===== src/rtl/multicycle_ctrl.sv =====
// Multi-cycle sequencer for an RV32I subset (R/I ALU, LW, SW, BEQ).
// Owns the PC and the fetch handshake, and drives every control input of the regfile/ALU/memory datapath.
module multicycle_ctrl #(
  parameter logic [31:0] RESET_PC = 32'h0000_0000,
  parameter int          TIMEOUT  = 16,
  parameter int          TW       = 8
) (
  input  logic        clock,
  input  logic        reset,
  input  logic        run_i,
  output logic        instr_req_o,
  output logic [31:0] instr_addr_o,
  input  logic [31:0] instr_rdata_i,
  input  logic        instr_ack_i,
  input  logic        zero_flag,
  input  logic        mem_ack_i,
  output logic [4:0]  read_reg_num1,
  output logic [4:0]  read_reg_num2,
  output logic [4:0]  write_reg,
  output logic [3:0]  alu_control,
  output logic        regwrite,
  output logic [31:0] immediate_value_o,
  output logic        alu_src_b_o,
  output logic        mem_read_o,
  output logic        mem_write_o,
  output logic        mem_to_reg_o,
  output logic [31:0] pc_o,
  output logic        halted_o,
  output logic [1:0]  err_code_o
);

  // state  | meaning
  // FETCH  | request instr_addr_o until acked (only while run_i or a request is pending)
  // DECODE | register fields, immediate and ALU op from IR; illegal encodings trap
  // EXEC   | ALU cycle: R/I write back, BEQ resolves the PC, LW/SW form the address
  // MEM    | hold load/store strobes until mem_ack_i
  // TRAP   | halted with err_code_o latched; left only through reset
  typedef enum logic [2:0] {S_FETCH, S_DECODE, S_EXEC, S_MEM, S_TRAP} state_t;
  typedef enum logic [2:0] {K_R, K_I, K_LW, K_SW, K_BEQ} kind_t;

  localparam logic [3:0] ALU_AND = 4'b0000;
  localparam logic [3:0] ALU_OR  = 4'b0001;
  localparam logic [3:0] ALU_ADD = 4'b0010;
  localparam logic [3:0] ALU_XOR = 4'b0011;
  localparam logic [3:0] ALU_SUB = 4'b0100;
  localparam logic [3:0] ALU_SLT = 4'b1000;

  localparam logic [6:0] OP_R   = 7'b0110011;
  localparam logic [6:0] OP_I   = 7'b0010011;
  localparam logic [6:0] OP_LW  = 7'b0000011;
  localparam logic [6:0] OP_SW  = 7'b0100011;
  localparam logic [6:0] OP_BEQ = 7'b1100011;

  localparam logic [TW-1:0] TO_LAST = TW'(TIMEOUT - 1);

  state_t        state_q;
  kind_t         kind_q;
  logic [31:0]   pc_q;
  logic [31:0]   ir_q;
  logic [TW-1:0] wait_cnt;
  logic          hold_q;

  logic [6:0]    opcode;
  logic [2:0]    funct3;
  logic [6:0]    funct7;
  logic [31:0]   imm_i;
  logic [31:0]   imm_s;
  logic [31:0]   imm_b;
  logic [4:0]    f3_dec;
  kind_t         dec_kind;
  logic          dec_illegal;
  logic [3:0]    dec_alu;
  logic [31:0]   dec_imm;
  logic          timeout_hit;

  // {valid, op} for the funct3 values shared by R-type and I-type ALU ops
  function automatic logic [4:0] f3_alu(input logic [2:0] f3);
    case (f3)
      3'b000:  f3_alu = {1'b1, ALU_ADD};
      3'b111:  f3_alu = {1'b1, ALU_AND};
      3'b110:  f3_alu = {1'b1, ALU_OR};
      3'b100:  f3_alu = {1'b1, ALU_XOR};
      3'b010:  f3_alu = {1'b1, ALU_SLT};
      default: f3_alu = {1'b0, ALU_AND};
    endcase
  endfunction

  assign opcode = ir_q[6:0];
  assign funct3 = ir_q[14:12];
  assign funct7 = ir_q[31:25];
  assign imm_i  = {{20{ir_q[31]}}, ir_q[31:20]};
  assign imm_s  = {{20{ir_q[31]}}, ir_q[31:25], ir_q[11:7]};
  assign imm_b  = {{19{ir_q[31]}}, ir_q[31], ir_q[7], ir_q[30:25], ir_q[11:8], 1'b0};
  assign f3_dec = f3_alu(funct3);

  always_comb begin
    dec_kind    = K_R;
    dec_illegal = 1'b0;
    dec_alu     = ALU_ADD;
    dec_imm     = '0;
    case (opcode)
      OP_R: begin
        dec_kind = K_R;
        if (funct7 == 7'b0100000 && funct3 == 3'b000) dec_alu = ALU_SUB;
        else if (funct7 == 7'b0000000 && f3_dec[4])   dec_alu = f3_dec[3:0];
        else                                          dec_illegal = 1'b1;
      end
      OP_I: begin
        dec_kind = K_I;
        dec_imm  = imm_i;
        if (f3_dec[4]) dec_alu = f3_dec[3:0];
        else           dec_illegal = 1'b1;
      end
      OP_LW: begin
        dec_kind    = K_LW;
        dec_imm     = imm_i;
        dec_illegal = (funct3 != 3'b010);
      end
      OP_SW: begin
        dec_kind    = K_SW;
        dec_imm     = imm_s;
        dec_illegal = (funct3 != 3'b010);
      end
      OP_BEQ: begin
        dec_kind    = K_BEQ;
        dec_imm     = imm_b;
        dec_alu     = ALU_SUB;
        dec_illegal = (funct3 != 3'b000);
      end
      default: dec_illegal = 1'b1;
    endcase
  end

  // Request follows run_i in FETCH, but once raised it stays up until acked
  assign instr_req_o  = (state_q == S_FETCH) && (run_i || hold_q);
  assign instr_addr_o = pc_q;
  assign pc_o         = pc_q;
  assign timeout_hit  = (TIMEOUT != 0) && (wait_cnt == TO_LAST);

  always_ff @(posedge clock or negedge reset) begin
    if (!reset) begin
      state_q           <= S_FETCH;
      kind_q            <= K_R;
      pc_q              <= RESET_PC;
      ir_q              <= '0;
      wait_cnt          <= '0;
      hold_q            <= 1'b0;
      read_reg_num1     <= '0;
      read_reg_num2     <= '0;
      write_reg         <= '0;
      alu_control       <= ALU_AND;
      regwrite          <= 1'b0;
      immediate_value_o <= '0;
      alu_src_b_o       <= 1'b0;
      mem_read_o        <= 1'b0;
      mem_write_o       <= 1'b0;
      mem_to_reg_o      <= 1'b0;
      halted_o          <= 1'b0;
      err_code_o        <= 2'b00;
    end else begin
      case (state_q)
        S_FETCH: begin
          if (instr_req_o) begin
            if (instr_ack_i) begin
              ir_q    <= instr_rdata_i;
              hold_q  <= 1'b0;
              state_q <= S_DECODE;
            end else if (timeout_hit) begin
              hold_q     <= 1'b0;
              halted_o   <= 1'b1;
              err_code_o <= 2'b10;
              state_q    <= S_TRAP;
            end else begin
              hold_q <= 1'b1;
              if (wait_cnt != '1) wait_cnt <= wait_cnt + 1'b1;
            end
          end
        end
        S_DECODE: begin
          if (dec_illegal) begin
            halted_o   <= 1'b1;
            err_code_o <= 2'b01;
            state_q    <= S_TRAP;
          end else begin
            kind_q            <= dec_kind;
            read_reg_num1     <= ir_q[19:15];
            read_reg_num2     <= ir_q[24:20];
            write_reg         <= ir_q[11:7];
            alu_control       <= dec_alu;
            immediate_value_o <= dec_imm;
            regwrite          <= (dec_kind == K_R) || (dec_kind == K_I);
            alu_src_b_o       <= (dec_kind == K_I) || (dec_kind == K_LW) || (dec_kind == K_SW);
            state_q           <= S_EXEC;
          end
        end
        S_EXEC: begin
          regwrite <= 1'b0;
          wait_cnt <= '0;
          case (kind_q)
            K_LW: begin
              mem_read_o   <= 1'b1;
              mem_to_reg_o <= 1'b1;
              regwrite     <= 1'b1;
              state_q      <= S_MEM;
            end
            K_SW: begin
              mem_write_o <= 1'b1;
              state_q     <= S_MEM;
            end
            K_BEQ: begin
              pc_q        <= zero_flag ? pc_q + immediate_value_o : pc_q + 32'd4;
              alu_src_b_o <= 1'b0;
              state_q     <= S_FETCH;
            end
            default: begin
              pc_q        <= pc_q + 32'd4;
              alu_src_b_o <= 1'b0;
              state_q     <= S_FETCH;
            end
          endcase
        end
        S_MEM: begin
          if (mem_ack_i) begin
            mem_read_o   <= 1'b0;
            mem_write_o  <= 1'b0;
            mem_to_reg_o <= 1'b0;
            regwrite     <= 1'b0;
            alu_src_b_o  <= 1'b0;
            pc_q         <= pc_q + 32'd4;
            wait_cnt     <= '0;
            state_q      <= S_FETCH;
          end else if (timeout_hit) begin
            mem_read_o   <= 1'b0;
            mem_write_o  <= 1'b0;
            mem_to_reg_o <= 1'b0;
            regwrite     <= 1'b0;
            alu_src_b_o  <= 1'b0;
            halted_o     <= 1'b1;
            err_code_o   <= 2'b11;
            state_q      <= S_TRAP;
          end else if (wait_cnt != '1) begin
            wait_cnt <= wait_cnt + 1'b1;
          end
        end
        default: begin
        end
      endcase
    end
  end

endmodule


===== config.mk =====
export PLATFORM = ihp-sg13g2
export DESIGN_NAME = multicycle_ctrl
export DESIGN_NICKNAME = d
export VERILOG_FILES = /design/src/rtl/multicycle_ctrl.sv
export SDC_FILE = /design/constraint.sdc
export NUM_CORES = 1
export LEC_CHECK = 0
export ABC_AREA = 1
export CORE_MARGIN = 30
export CORE_UTILIZATION = 45
export CTS_CLUSTER_DIAMETER = 30
export CTS_CLUSTER_SIZE = 8
export DETAILED_ROUTE_END_ITERATION = 8
export DONT_BUFFER_PORTS = 1
export REMOVE_ABC_BUFFERS = 1
export SYNTH_ARGS = -nofsm -noshare
export SYNTH_HDL_FRONTEND = slang
export SYNTH_SLANG_ARGS = --single-unit

===== constraint.sdc =====
create_clock -name clock -period 2.65 [get_ports clock]
set_input_delay 0.53 -clock clock [delete_from_list [all_inputs] [get_ports clock]]
set_output_delay 0.53 -clock clock [all_outputs]
set_load 0.01 [all_outputs]

==> impl_results.html, run 1 <==
<table>
<tr><th>Metric</th><th>Value</th></tr>
<tr><th colspan="2">Run status</th></tr>
<tr><td>Run status</td><td>finished, violations left</td></tr>
<tr><td>Violations in the final reports</td><td>fanout limit, setup timing</td></tr>
<tr><th colspan="2">Finish</th></tr>
<tr><td>FF/Latch Area</td><td>5788 sq um</td></tr>
<tr><td>Layout Nets</td><td>1059</td></tr>
<tr><td>Layout fillers</td><td>1672</td></tr>
<tr><td>Antenna diodes</td><td>0</td></tr>
<tr><td>Area of combinational cells with multiple inputs</td><td>5946 sq um</td></tr>
<tr><td>Final cell area excluding filler cells</td><td>14740 sq um</td></tr>
<tr><td>Fraction of final layout cells with drive strength greater than 1</td><td>8.746%</td></tr>
<tr><td>P&amp;R area growth vs syn</td><td>10.87%</td></tr>
<tr><th colspan="2">Global route</th></tr>
<tr><td>Final global-route overflow total</td><td>0</td></tr>
<tr><td>Initial antenna violation count</td><td>0</td></tr>
<tr><td>All-layer global routing usage</td><td>6.431%</td></tr>
<tr><td>Number of global-route vias before repair</td><td>6131</td></tr>
<tr><td>Wire length of the first global-routing pass</td><td>40200 um</td></tr>
<tr><td>Pin count of the biggest net entering global routing</td><td>119</td></tr>
<tr><th colspan="2">Placement</th></tr>
<tr><td>DP HPWL</td><td>19990 um</td></tr>
<tr><td>Routability congestion estimate from global placement</td><td>0.5379</td></tr>
<tr><td>Placement Cell Area</td><td>12920 sq um</td></tr>
<tr><td>Worst setup slack after placement</td><td>24.95 ps</td></tr>
<tr><td># port buffers</td><td>0</td></tr>
<tr><th colspan="2">Clocking</th></tr>
<tr><td>Clock root cell</td><td>sg13g2_buf_8</td></tr>
<tr><td>TritonCTS clock tree</td><td>done</td></tr>
<tr><td>CTS Hold Buffers Added</td><td>0</td></tr>
<tr><td>Number of sinks on the clock net</td><td>118</td></tr>
<tr><td>Clock latency of the later-clocked register in the worst-skew pair</td><td>370 ps</td></tr>
<tr><td>Inserted Clock Buffers</td><td>49</td></tr>
<tr><td>Clock Pin Slew Worst Setup and Hold Paths</td><td>20 ps</td></tr>
<tr><td>Number of H-tree levels</td><td>5</td></tr>
<tr><td>Maximum root-to-sink buffer count</td><td>3</td></tr>
<tr><th colspan="2">Die</th></tr>
<tr><td>Die height</td><td>231.9 um</td></tr>
<tr><td>Starting Density</td><td>45.62%</td></tr>
<tr><td>Tapcell count</td><td>0</td></tr>
<tr><td>Core area</td><td>29150 sq um</td></tr>
<tr><td>Row cnt</td><td>45</td></tr>
<tr><td>Die area</td><td>53780 sq um</td></tr>
<tr><td>Chip width</td><td>231.9 um</td></tr>
<tr><td>I/O Pins</td><td>162</td></tr>
<tr><th colspan="2">Drt</th></tr>
<tr><td>Vias per Instance</td><td>6.048</td></tr>
<tr><td>Average wire length per cell after detail routing</td><td>25.86 um</td></tr>
<tr><td>Post-detailed-route count of antenna-violating nets</td><td>0</td></tr>
<tr><td>DR pass1 iterations</td><td>4</td></tr>
<tr><td>DRC violation count after routing</td><td>0</td></tr>
<tr><td>Total wire length after detailed routing</td><td>26610 um</td></tr>
<tr><td>Initial drt markers</td><td>237</td></tr>
<tr><td>Number of vias in the routed layout</td><td>6223</td></tr>
<tr><th colspan="2">Critical path</th></tr>
<tr><td>Data arrival time of the critical path</td><td>2930 ps</td></tr>
<tr><td>Largest stage delay, worst path</td><td>190 ps</td></tr>
<tr><td>Required @ worst endpoint</td><td>2900 ps</td></tr>
<tr><td>Start-to-end type of the worst setup path</td><td>reg2reg</td></tr>
<tr><td>Highest fanout seen on the critical path</td><td>4</td></tr>
<tr><td>Critical Path Start Type</td><td>flip-flop</td></tr>
<tr><td>Critical Path End Type</td><td>flip-flop</td></tr>
<tr><td>Worst path most repeated cell</td><td>sg13g2_nand2_2</td></tr>
<tr><td>Cell with the largest stage delay on the worst path</td><td>sg13g2_nor3_2</td></tr>
<tr><th colspan="2">STA</th></tr>
<tr><td>Pins over their fanout limit</td><td>1</td></tr>
<tr><td>Transition time of the tightest slew-check pin</td><td>344.3 ps</td></tr>
<tr><td>Final worst path period share</td><td>101.3%</td></tr>
<tr><td>Worst max-slew margin expressed relative to the limit</td><td>86.27%</td></tr>
<tr><td>Endpoints failing hold</td><td>0</td></tr>
<tr><td>Final setup violating endpoints</td><td>2</td></tr>
<tr><td>Final slew viol count</td><td>0</td></tr>
<tr><td>Fmax</td><td>372.5 MHz</td></tr>
<tr><td>Final critical-path required period</td><td>2685 ps</td></tr>
<tr><td>RSZ-0062 raised after global routing</td><td>yes</td></tr>
<tr><td>Hold slack final</td><td>271.4 ps</td></tr>
<tr><td>Final setup slack of the worst path</td><td>-34.91 ps</td></tr>
<tr><td>Fin Clk Skew</td><td>6.554 ps</td></tr>
<tr><th colspan="2">Pwr</th></tr>
<tr><td>Maximum VDD drop</td><td>15.07 mV</td></tr>
<tr><td>Total power consumption of the routed design</td><td>4842 uW</td></tr>
<tr><td>Power density relative to cell area</td><td>328.4 nW/um^2</td></tr>
<tr><td>Leakage</td><td>0.9913 uW</td></tr>
<tr><th colspan="2">Synthesis</th></tr>
<tr><td>Area fraction of the dominant cell type after synthesis</td><td>43.48%</td></tr>
<tr><td>Proportion of synthesized area in mux cells</td><td>3.411%</td></tr>
<tr><td>Xor and xnor fraction of the mapped netlist area</td><td>5.458%</td></tr>
<tr><td>Biggest area contributors in the synthesized netlist</td><td>sg13g2_dfrbpq_1 (43%), sg13g2_nand2_1 (6.9%), sg13g2_a21oi_1 (6.6%)</td></tr>
<tr><td>Number of instances in the synthesized netlist</td><td>971</td></tr>
<tr><td>Count leader, synth</td><td>sg13g2_inv_1</td></tr>
<tr><td>Yosys warning count</td><td>1</td></tr>
<tr><td>Simple-Gate Fraction of Synth Area</td><td>20.26%</td></tr>
<tr><td>Top flip-flop cell by instance count after synthesis</td><td>sg13g2_dfrbpq_1</td></tr>
<tr><td>Syn_area_per_cell</td><td>13.69 sq um</td></tr>
<tr><td>Share of the synthesized area in compound gates (AO/OA/AOI/OAI)</td><td>15.42%</td></tr>
<tr><td>Dominant combinational cell family by area after synthesis</td><td>simple AND/OR/NAND/NOR gates</td></tr>
<tr><td>Post-synthesis cell type with the largest combined area</td><td>sg13g2_dfrbpq_1</td></tr>
<tr><td>Synth cell types</td><td>32</td></tr>
<tr><td>Sequential area share after synthesis</td><td>43.48%</td></tr>
<tr><td>Flip-flop and latch count after synthesis</td><td>118</td></tr>
<tr><td>Top cells by count, synth</td><td>sg13g2_inv_1 (144), sg13g2_nand2_1 (127), sg13g2_dfrbpq_1 (118)</td></tr>
<tr><td>Area of the mapped netlist</td><td>13300 sq um</td></tr>
<tr><th colspan="2">Flow run</th></tr>
<tr><td>Max-cap violations</td><td>0</td></tr>
<tr><th colspan="2">Hold path</th></tr>
<tr><td>Worst hold path class</td><td>in2async</td></tr>
</table>
critical path, delay by kind of cell, from the launching register on:
kind          cells  cell delay (ps)
simple gates     28             2390
flops             1              180
final timing paths:
path	start	endpoint	slack, ps	cells past startpoint
setup / recovery	instr_addr_o[3]$_DFFE_PN0P_	instr_addr_o[31]$_DFFE_PN0P_	-30	28
hold / removal	reset	read_reg_num1[0]$_DFFE_PN0P_	270	0
setup reg to reg	instr_addr_o[3]$_DFFE_PN0P_	instr_addr_o[31]$_DFFE_PN0P_	-30	28
hold reg to reg	hold_q$_DFFE_PN0P_	hold_q$_DFFE_PN0P_	300	2
max in group asynchronous	reset	kind_q[0]$_DFFE_PN0P_	2290	0
min in group clock	instr_rdata_i[16]	ir_q[16]$_DFFE_PN0P_	280	2
layout by cell type, fill, tap and decap left out, types with 15 or more instances in the layout:
cell type / n
sg13g2_inv_1: 153
sg13g2_nand2_1: 124
sg13g2_dfrbpq_1: 114
sg13g2_a21oi_1: 96
sg13g2_buf_1: 85
sg13g2_o21ai_1: 81
sg13g2_nor2_1: 76
sg13g2_nand3_1: 46
sg13g2_a22oi_1: 35
sg13g2_buf_8: 33
sg13g2_xnor2_1: 30
sg13g2_mux2_1: 25
sg13g2_xor2_1: 20
sg13g2_nand2_2: 16
sg13g2_buf_16: 16
sg13g2_nor3_1: 15
area by class of cell:
cell class	instances	share of cell area, %
Multi-Input combinational cell	618	40.33
Sequential cell	118	39.26
Clock buffer	49	10.20
Inverter	145	5.378
Timing Repair Buffer	89	4.467
Clock inverter	10	0.3692
logic make-up (layout without fill, tap and decap cells):
logic type	count (synthesis)	after routing
XOR/XNOR	50	50
AO/OA/AOI/OAI	217	217
AND/OR/NAND/NOR	326	326
multiplexers	25	25
buffers and inverters	235	293
flip-flops	118	118
power by group:
part	switching [uW]	internal [uW]	total, uW
logic	2.55	1.73	4.37
registers	0.504	2310	2310
clock network	727	1800	2520
metrics by stage:
stage / util (%) / std cells / TNS (ps)
final: 50.58 / 1029 / -61.58
after floorplan: - / 881 / -15.30
after detailed placement: 44.33 / 939 / 0
after CTS: 49.67 / 998 / 0
after global routing: 50.58 / 1029 / -1127
after global placement: 44.33 / 939 / 0
repair_timing:
item | CTS | global route
endpoints found under the setup margin | 0 | 9
setup buffers | 0 | 32
gates resized for setup | 0 | 14
layer usage:
layer / track usage [%] / up-vias / routed length [um]
Metal1: - / 3296 / -
Metal2: 13.96 / 2806 / 12490
Metal3: 11.51 / 121 / 12910
Metal4: 0.5228 / 0 / 1213
Metal5: 0 / - / 0
Power figures use the tool's default switching activity.
==> run 2: changes to the inputs <==
CORE_UTILIZATION = 35   (was 45)
==> impl_results.html, run 2 (same netlist as run 1, synthesis figures left out) <==
<table>
<tr><th>Metric</th><th>Value</th></tr>
<tr><th colspan="2">Global route</th></tr>
<tr><td>Wire length of the first global-routing pass</td><td>42390 um</td></tr>
<tr><td>Number of global-route vias before repair</td><td>6235</td></tr>
<tr><td>All-layer global routing usage</td><td>5.681%</td></tr>
<tr><td>Initial antenna violation count</td><td>0</td></tr>
<tr><td>Final global-route overflow total</td><td>0</td></tr>
<tr><td>Pin count of the biggest net entering global routing</td><td>119</td></tr>
<tr><th colspan="2">Finish</th></tr>
<tr><td>Fraction of final layout cells with drive strength greater than 1</td><td>7.980%</td></tr>
<tr><td>FF/Latch Area</td><td>5782 sq um</td></tr>
<tr><td>Area of combinational cells with multiple inputs</td><td>5926 sq um</td></tr>
<tr><td>Layout Nets</td><td>1045</td></tr>
<tr><td>Layout fillers</td><td>2408</td></tr>
<tr><td>Leading cell type in the layout, fill and taps excluded</td><td>sg13g2_inv_1</td></tr>
<tr><td>Number of standard cells in the layout, taps in and fillers out</td><td>1015</td></tr>
<tr><td>Commonest cells after routing, fill and taps aside</td><td>sg13g2_inv_1 (154), sg13g2_nand2_1 (127), sg13g2_dfrbpq_1 (117), sg13g2_a21oi_1 (97), sg13g2_o21ai_1 (81)</td></tr>
<tr><td>P&amp;R area growth vs syn</td><td>9.865%</td></tr>
<tr><td>Final cell area excluding filler cells</td><td>14610 sq um</td></tr>
<tr><td>Antenna diodes</td><td>0</td></tr>
<tr><th colspan="2">Flow run</th></tr>
<tr><td>Max-cap violations</td><td>0</td></tr>
<tr><th colspan="2">STA</th></tr>
<tr><td>Final critical-path required period</td><td>2676 ps</td></tr>
<tr><td>Endpoints failing hold</td><td>0</td></tr>
<tr><td>Final slew viol count</td><td>0</td></tr>
<tr><td>Final setup violating endpoints</td><td>4</td></tr>
<tr><td>Final setup slack of the worst path</td><td>-25.51 ps</td></tr>
<tr><td>Post-Route Setup TNS</td><td>-50.02 ps</td></tr>
<tr><td>Worst max-slew margin expressed relative to the limit</td><td>86.17%</td></tr>
<tr><td>Pins over their fanout limit</td><td>1</td></tr>
<tr><td>Fin Clk Skew</td><td>14.98 ps</td></tr>
<tr><td>Fmax</td><td>373.8 MHz</td></tr>
<tr><td>RSZ-0062 raised after global routing</td><td>yes</td></tr>
<tr><td>Hold slack final</td><td>280.9 ps</td></tr>
<tr><td>Final worst path period share</td><td>101.0%</td></tr>
<tr><td>Transition time of the tightest slew-check pin</td><td>346.8 ps</td></tr>
<tr><th colspan="2">Drt</th></tr>
<tr><td>Metal3 Wirelength</td><td>12620 um</td></tr>
<tr><td>Average wire length per cell after detail routing</td><td>27.60 um</td></tr>
<tr><td>DRC violation count after routing</td><td>0</td></tr>
<tr><td>Total wire length after detailed routing</td><td>28010 um</td></tr>
<tr><td>Initial drt markers</td><td>337</td></tr>
<tr><td>DR pass1 iterations</td><td>5</td></tr>
<tr><td>Number of vias in the routed layout</td><td>6273</td></tr>
<tr><td>Metal4 WL post-DR</td><td>569 um</td></tr>
<tr><td>Vias per Instance</td><td>6.180</td></tr>
<tr><td>Post-detailed-route count of antenna-violating nets</td><td>0</td></tr>
<tr><td>DRT Metal2 WL</td><td>14820 um</td></tr>
<tr><th colspan="2">Critical path</th></tr>
<tr><td>Highest fanout seen on the critical path</td><td>4</td></tr>
<tr><td>Start-to-end type of the worst setup path</td><td>reg2reg</td></tr>
<tr><td>Required @ worst endpoint</td><td>2910 ps</td></tr>
<tr><td>Worst flop-to-flop path endpoint</td><td>instr_addr_o[31]$_DFFE_PN0P_</td></tr>
<tr><td>Reg-to-reg startpoint</td><td>instr_addr_o[3]$_DFFE_PN0P_</td></tr>
<tr><td>Setup slack on the worst flop-to-flop path</td><td>-30 ps</td></tr>
<tr><td>Cell with the largest stage delay on the worst path</td><td>sg13g2_dfrbpq_2</td></tr>
<tr><td>Critical Path Start Type</td><td>flip-flop</td></tr>
<tr><td>Critical Path End Type</td><td>flip-flop</td></tr>
<tr><td>Worst path most repeated cell</td><td>sg13g2_nand2_2</td></tr>
<tr><td>Depth of the most critical reg-to-reg path</td><td>28</td></tr>
<tr><td>Data arrival time of the critical path</td><td>2930 ps</td></tr>
<tr><td>Largest stage delay, worst path</td><td>190 ps</td></tr>
<tr><th colspan="2">Hold path</th></tr>
<tr><td>Beginning of the worst hold path</td><td>instr_rdata_i[23]</td></tr>
<tr><td>Depth of the worst hold-timing path</td><td>2</td></tr>
<tr><td>Hold EP</td><td>ir_q[23]$_DFFE_PN0P_</td></tr>
<tr><td>Worst hold path class</td><td>in2reg</td></tr>
<tr><th colspan="2">Run status</th></tr>
<tr><td>Violations in the final reports</td><td>fanout limit, setup timing</td></tr>
<tr><td>Run status</td><td>finished, violations left</td></tr>
<tr><th colspan="2">Die</th></tr>
<tr><td>Row cnt</td><td>51</td></tr>
<tr><td>Chip width</td><td>254.9 um</td></tr>
<tr><td>Die height</td><td>254.9 um</td></tr>
<tr><td>Tapcell count</td><td>0</td></tr>
<tr><td>Core area</td><td>37480 sq um</td></tr>
<tr><td>Die area</td><td>64980 sq um</td></tr>
<tr><td>I/O Pins</td><td>162</td></tr>
<tr><td>Starting Density</td><td>35.48%</td></tr>
<tr><th colspan="2">Clocking</th></tr>
<tr><td>Inserted Clock Buffers</td><td>49</td></tr>
<tr><td>Clock latency of the later-clocked register in the worst-skew pair</td><td>380 ps</td></tr>
<tr><td>CTS Hold Buffers Added</td><td>0</td></tr>
<tr><td>TritonCTS clock tree</td><td>done</td></tr>
<tr><td>Number of H-tree levels</td><td>5</td></tr>
<tr><td>Clock Pin Slew Worst Setup and Hold Paths</td><td>30 ps</td></tr>
<tr><td>Maximum root-to-sink buffer count</td><td>3</td></tr>
<tr><td>Number of sinks on the clock net</td><td>118</td></tr>
<tr><td>Clock root cell</td><td>sg13g2_buf_8</td></tr>
<tr><th colspan="2">Pwr</th></tr>
<tr><td>Total power consumption of the routed design</td><td>4849 uW</td></tr>
<tr><td>Power density relative to cell area</td><td>331.9 nW/um^2</td></tr>
<tr><td>Leakage</td><td>1.503 uW</td></tr>
<tr><td>Maximum VDD drop</td><td>6.164 mV</td></tr>
<tr><th colspan="2">Placement</th></tr>
<tr><td>Placed cell count</td><td>940</td></tr>
<tr><td># port buffers</td><td>0</td></tr>
<tr><td>Placement Cell Area</td><td>12930 sq um</td></tr>
<tr><td>Routability congestion estimate from global placement</td><td>0.5324</td></tr>
<tr><td>DP HPWL</td><td>21430 um</td></tr>
</table>
-- run 2: what timing repair did --
action                     CTS  global route
gates resized for setup      0             4
setup buffers                0            16
setup endpoints to repair    0             8
-- run 2: final cells by class --
type / count / area share, %
Timing Repair Buffer: 75 / 3.775
Multi-Input combinational cell: 618 / 40.56
Clock buffer: 49 / 10.30
Sequential cell: 118 / 39.58
Clock inverter: 10 / 0.3726
Inverter: 145 / 5.415
-- run 2: through the flow --
| step | utilization, % | setup slack, ps |
|---|---|---|
| 2_1_floorplan | - | -12.47 |
| 3_3_place_gp | 34.50 | 63.56 |
| 3_5_place_dp | 34.50 | 15.21 |
| 4_1_cts | 38.65 | 3.267 |
| 5_1_grt | 38.98 | -227.4 |
| 6_report | 38.98 | -25.51 |
-- run 2: worst max-delay path by stage --
stage	start	end	slack, ps
final	instr_addr_o[3]$_DFFE_PN0P_	instr_addr_o[31]$_DFFE_PN0P_	-30
after global routing	instr_addr_o[3]$_DFFE_PN0P_	instr_addr_o[31]$_DFFE_PN0P_	-230
after CTS	instr_addr_o[2]$_DFFE_PN0P_	instr_addr_o[31]$_DFFE_PN0P_	3
after floorplan	instr_addr_o[2]$_DFFE_PN0P_	instr_addr_o[30]$_DFFE_PN0P_	-10
after global placement	instr_addr_o[2]$_DFFE_PN0P_	instr_addr_o[31]$_DFFE_PN0P_	60
after detailed placement	instr_addr_o[2]$_DFFE_PN0P_	instr_addr_o[31]$_DFFE_PN0P_	20
-- run 2: critical path, delay by kind of cell (launching register included) --
kind	cells	cell delay, ps
flops	1	190
simple gates	28	2370
-- run 2: power breakdown --
part / total [uW] / switching (uW) / internal, uW
clock network: 2530 / 733 / 1800
registers: 2310 / 0.503 / 2310
logic: 4.29 / 2.46 / 1.73
total: 4850 / 736 / 4110
-- run 2: per-layer routing --
layer	part of all wire, %	up-vias	GRT usage, %
Metal4	2.0	2	0
Metal5	0.011	-	0
Metal3	45	116	9.263
Metal2	53	2872	13.94
Metal1	-	3283	-
==> run 3: changes to the inputs <==
ABC_AREA = 0   (was 1)
==> impl_results.html, run 3 <==
<table>
<tr><th>Metric</th><th>Value</th></tr>
<tr><th colspan="2">Pwr</th></tr>
<tr><td>Sw power</td><td>722.7 uW</td></tr>
<tr><td>Fraction of power spent switching nets</td><td>14.74%</td></tr>
<tr><td>Internal Dissipation</td><td>4179 uW</td></tr>
<tr><td>Part of the total power dissipated in the clock network</td><td>51.4%</td></tr>
<tr><td>Power density relative to cell area</td><td>335.2 nW/um^2</td></tr>
<tr><td>Sequential share of power</td><td>48.6%</td></tr>
<tr><td>Leakage</td><td>1.618 uW</td></tr>
<tr><td>Maximum VDD drop</td><td>6.631 mV</td></tr>
<tr><td>Combinational Power Share</td><td>0.1%</td></tr>
<tr><th colspan="2">Critical path</th></tr>
<tr><td>Critical Path Start Type</td><td>flip-flop</td></tr>
<tr><td>Critical Path End Type</td><td>flip-flop</td></tr>
<tr><td>Data arrival time of the critical path</td><td>2310 ps</td></tr>
<tr><td>Buffering stage count on the worst path with inverters included</td><td>2</td></tr>
<tr><td>Highest fanout seen on the critical path</td><td>8</td></tr>
<tr><td>Cell with the largest stage delay on the worst path</td><td>sg13g2_o21ai_1</td></tr>
<tr><td>Gate family responsible for the most delay along the worst path</td><td>simple AND/OR/NAND/NOR gates</td></tr>
<tr><td>Critical path cell sequence</td><td>buf_1 &gt; nand4_1 &gt; and4_1 &gt; a21oi_2 &gt; o21ai_1 &gt; buf_1 &gt; and3_2 &gt; nand3_1 &gt; a221oi_1 &gt; xor2_1</td></tr>
<tr><td>Worst path most repeated cell</td><td>sg13g2_buf_1</td></tr>
<tr><td>Start-to-end type of the worst setup path</td><td>reg2reg</td></tr>
<tr><td>Required @ worst endpoint</td><td>2880 ps</td></tr>
<tr><td>Largest stage delay, worst path</td><td>290 ps</td></tr>
<tr><th colspan="2">STA</th></tr>
<tr><td>RSZ-0062 raised after global routing</td><td>no</td></tr>
<tr><td>Endpoints failing hold</td><td>0</td></tr>
<tr><td>Hold slack final</td><td>268.0 ps</td></tr>
<tr><td>Transition time of the tightest slew-check pin</td><td>480.2 ps</td></tr>
<tr><td>Fmax</td><td>479.9 MHz</td></tr>
<tr><td>Final worst path period share</td><td>78.64%</td></tr>
<tr><td>Fin Clk Skew</td><td>23.12 ps</td></tr>
<tr><td>Pins over their fanout limit</td><td>1</td></tr>
<tr><td>Final critical-path required period</td><td>2084 ps</td></tr>
<tr><td>Final setup violating endpoints</td><td>0</td></tr>
<tr><td>Post-Route Setup TNS</td><td>0 ps</td></tr>
<tr><td>Worst max-slew margin expressed relative to the limit</td><td>80.85%</td></tr>
<tr><td>Final slew viol count</td><td>0</td></tr>
<tr><th colspan="2">Placement</th></tr>
<tr><td>Routability congestion estimate from global placement</td><td>0.5302</td></tr>
<tr><td>Placed cell count</td><td>841</td></tr>
<tr><td>DP HPWL</td><td>23100 um</td></tr>
<tr><td># port buffers</td><td>0</td></tr>
<tr><th colspan="2">Drt</th></tr>
<tr><td>Initial drt markers</td><td>382</td></tr>
<tr><td>DRC violation count after routing</td><td>0</td></tr>
<tr><td>Total wire length after detailed routing</td><td>30440 um</td></tr>
<tr><td>Number of vias in the routed layout</td><td>6434</td></tr>
<tr><td>DR pass1 iterations</td><td>5</td></tr>
<tr><td>Average wire length per cell after detail routing</td><td>33.83 um</td></tr>
<tr><td>Vias per Instance</td><td>7.149</td></tr>
<tr><td>Post-detailed-route count of antenna-violating nets</td><td>0</td></tr>
<tr><th colspan="2">Synthesis</th></tr>
<tr><td>Number of instances in the synthesized netlist</td><td>902</td></tr>
<tr><td>Count leader, synth</td><td>sg13g2_dfrbpq_1</td></tr>
<tr><td>Area fraction of the dominant cell type after synthesis</td><td>41.25%</td></tr>
<tr><td>Synth cell types</td><td>41</td></tr>
<tr><td>Biggest area contributors in the synthesized netlist</td><td>sg13g2_dfrbpq_1 (41%), sg13g2_mux2_1 (7.0%), sg13g2_a21oi_1 (4.2%)</td></tr>
<tr><td>Sequential area share after synthesis</td><td>41.25%</td></tr>
<tr><td>Post-synthesis cell type with the largest combined area</td><td>sg13g2_dfrbpq_1</td></tr>
<tr><td>Area of the mapped netlist</td><td>14010 sq um</td></tr>
<tr><td>Yosys warning count</td><td>1</td></tr>
<tr><td>Syn_area_per_cell</td><td>15.54 sq um</td></tr>
<tr><td>Flip-flop and latch count after synthesis</td><td>118</td></tr>
<tr><td>Top flip-flop cell by instance count after synthesis</td><td>sg13g2_dfrbpq_1</td></tr>
<tr><td>Top cells by count, synth</td><td>sg13g2_dfrbpq_1 (118), sg13g2_buf_1 (81), sg13g2_nand2_1 (73)</td></tr>
<tr><th colspan="2">Finish</th></tr>
<tr><td>Layout Nets</td><td>930</td></tr>
<tr><td>Leading cell type in the layout, fill and taps excluded</td><td>sg13g2_dfrbpq_1</td></tr>
<tr><td>P&amp;R area growth vs syn</td><td>4.363%</td></tr>
<tr><td>Antenna diodes</td><td>0</td></tr>
<tr><td>Number of standard cells in the layout, taps in and fillers out</td><td>900</td></tr>
<tr><td>Fraction of final layout cells with drive strength greater than 1</td><td>7.889%</td></tr>
<tr><td>Commonest cells after routing, fill and taps aside</td><td>sg13g2_dfrbpq_1 (118), sg13g2_nand2_1 (73), sg13g2_buf_1 (73), sg13g2_a21oi_1 (65), sg13g2_o21ai_1 (60)</td></tr>
<tr><th colspan="2">Clocking</th></tr>
<tr><td>TritonCTS clock tree</td><td>done</td></tr>
<tr><td>CTS Hold Buffers Added</td><td>0</td></tr>
<tr><td>Maximum root-to-sink buffer count</td><td>3</td></tr>
<tr><td>Number of sinks on the clock net</td><td>118</td></tr>
<tr><td>Post-CTS Setup Bufs</td><td>0</td></tr>
<tr><td>Clock root cell</td><td>sg13g2_buf_8</td></tr>
<tr><td>Clock Pin Slew Worst Setup and Hold Paths</td><td>20 ps</td></tr>
<tr><td>PostCTS Resize Cnt</td><td>0</td></tr>
<tr><td>Inserted Clock Buffers</td><td>49</td></tr>
<tr><td>Number of H-tree levels</td><td>5</td></tr>
<tr><td>Clock latency of the later-clocked register in the worst-skew pair</td><td>380 ps</td></tr>
<tr><th colspan="2">Die</th></tr>
<tr><td>Starting Density</td><td>35.71%</td></tr>
<tr><td>Die area</td><td>67650 sq um</td></tr>
<tr><td>Row cnt</td><td>52</td></tr>
<tr><td>Chip width</td><td>260.1 um</td></tr>
<tr><td>Die height</td><td>260.1 um</td></tr>
<tr><td>Core area</td><td>39250 sq um</td></tr>
<tr><td>I/O Pins</td><td>162</td></tr>
<tr><td>Tapcell count</td><td>0</td></tr>
<tr><th colspan="2">Run status</th></tr>
<tr><td>Violations in the final reports</td><td>fanout limit</td></tr>
<tr><td>Run status</td><td>finished, violations left</td></tr>
<tr><th colspan="2">Global route</th></tr>
<tr><td>Final global-route overflow total</td><td>0</td></tr>
<tr><td>Pin count of the biggest net entering global routing</td><td>119</td></tr>
<tr><td>All-layer global routing usage</td><td>5.853%</td></tr>
<tr><td>Wire length of the first global-routing pass</td><td>46410 um</td></tr>
<tr><td>Number of global-route vias before repair</td><td>6480</td></tr>
<tr><td>Initial antenna violation count</td><td>0</td></tr>
<tr><th colspan="2">Hold path</th></tr>
<tr><td>Worst hold path class</td><td>in2async</td></tr>
<tr><th colspan="2">Flow run</th></tr>
<tr><td>Max-cap violations</td><td>0</td></tr>
</table>
==> run 3: path summary, 6_finish.rpt <==
| path | end | start | slack [ps] | depth (start not counted) |
|---|---|---|---|---|
| max in group asynchronous | wait_cnt[4]$_DFFE_PN0P_ | reset | 2290 | 0 |
| worst max-delay path | instr_addr_o[28]$_DFFE_PN0P_ | instr_addr_o[0]$_DFFE_PN0P_ | 570 | 10 |
| min in group clock | ir_q[10]$_DFFE_PN0P_ | instr_rdata_i[10] | 280 | 1 |
| worst min register to register | wait_cnt[1]$_DFFE_PN0P_ | wait_cnt[1]$_DFFE_PN0P_ | 290 | 2 |
| worst min-delay path | instr_addr_o[25]$_DFFE_PN0P_ | reset | 270 | 0 |
| worst max register to register | instr_addr_o[28]$_DFFE_PN0P_ | instr_addr_o[0]$_DFFE_PN0P_ | 570 | 10 |
==> run 3: layer usage <==
metal | track usage (%) | vias up | routed length (um)
Metal5 | 0 | - | 56
Metal4 | 0.1130 | 6 | 927
Metal3 | 10.05 | 189 | 14520
Metal2 | 13.60 | 3048 | 14940
Metal1 | - | 3191 | -
==> run 3: power by group through the flow <==
stage	Clock [uW]	Combinational, uW	Sequential, uW
3_3_place_gp	0	2.55	2400
4_1_cts	2550	2.49	2380
2_1_floorplan	0	2.20	2400
6_report	2520	2.49	2380
3_5_place_dp	0	2.46	2400
5_1_grt	2650	3.02	2380
==> run 3: layout make-up <==
class	instances	area [sq um]
Fill cell	2458	24620
Multi-Input combinational cell	609	6521
Sequential cell	118	5781
Clock buffer	49	1504
Timing Repair Buffer	75	547.9
Inverter	39	217.7
Clock inverter	10	54.43
==> run 3: worst reg2reg max path, delay by kind of cell (launching register included) <==
kind / cells / stage delay (ps)
AO/OA/AOI/OAI: 3 / 600
AND/OR/NAND/NOR: 4 / 630
XOR/XNOR: 1 / 130
buffers and inverters: 2 / 400
flip-flops: 1 / 190
==> run 3: per-stage QoR <==
step / setup WS [ps] / util (%) / power [uW] / instance area, sq um
global placement: 674.2 / 33.29 / 2402 / 13070
floorplan: 102.9 / - / 2403 / 12520
CTS: 598.9 / 37.26 / 4932 / 14630
detailed placement: 626.5 / 33.29 / 2402 / 13070
finish: 566.1 / 37.26 / 4903 / 14630
global route: 372.1 / 37.26 / 5030 / 14630
==> run 3: logic make-up after synthesis <==
| kind of cell | Yosys count | synth area share, % |
|---|---|---|
| and+or+nand+nor | 346 | 23.46 |
| buffers and inverters | 175 | 12.22 |
| muxes | 54 | 6.992 |
| xor gates and xnor gates | 30 | 3.107 |
| AOI/OAI and AO/OA | 179 | 12.97 |
| DFF | 118 | 41.25 |
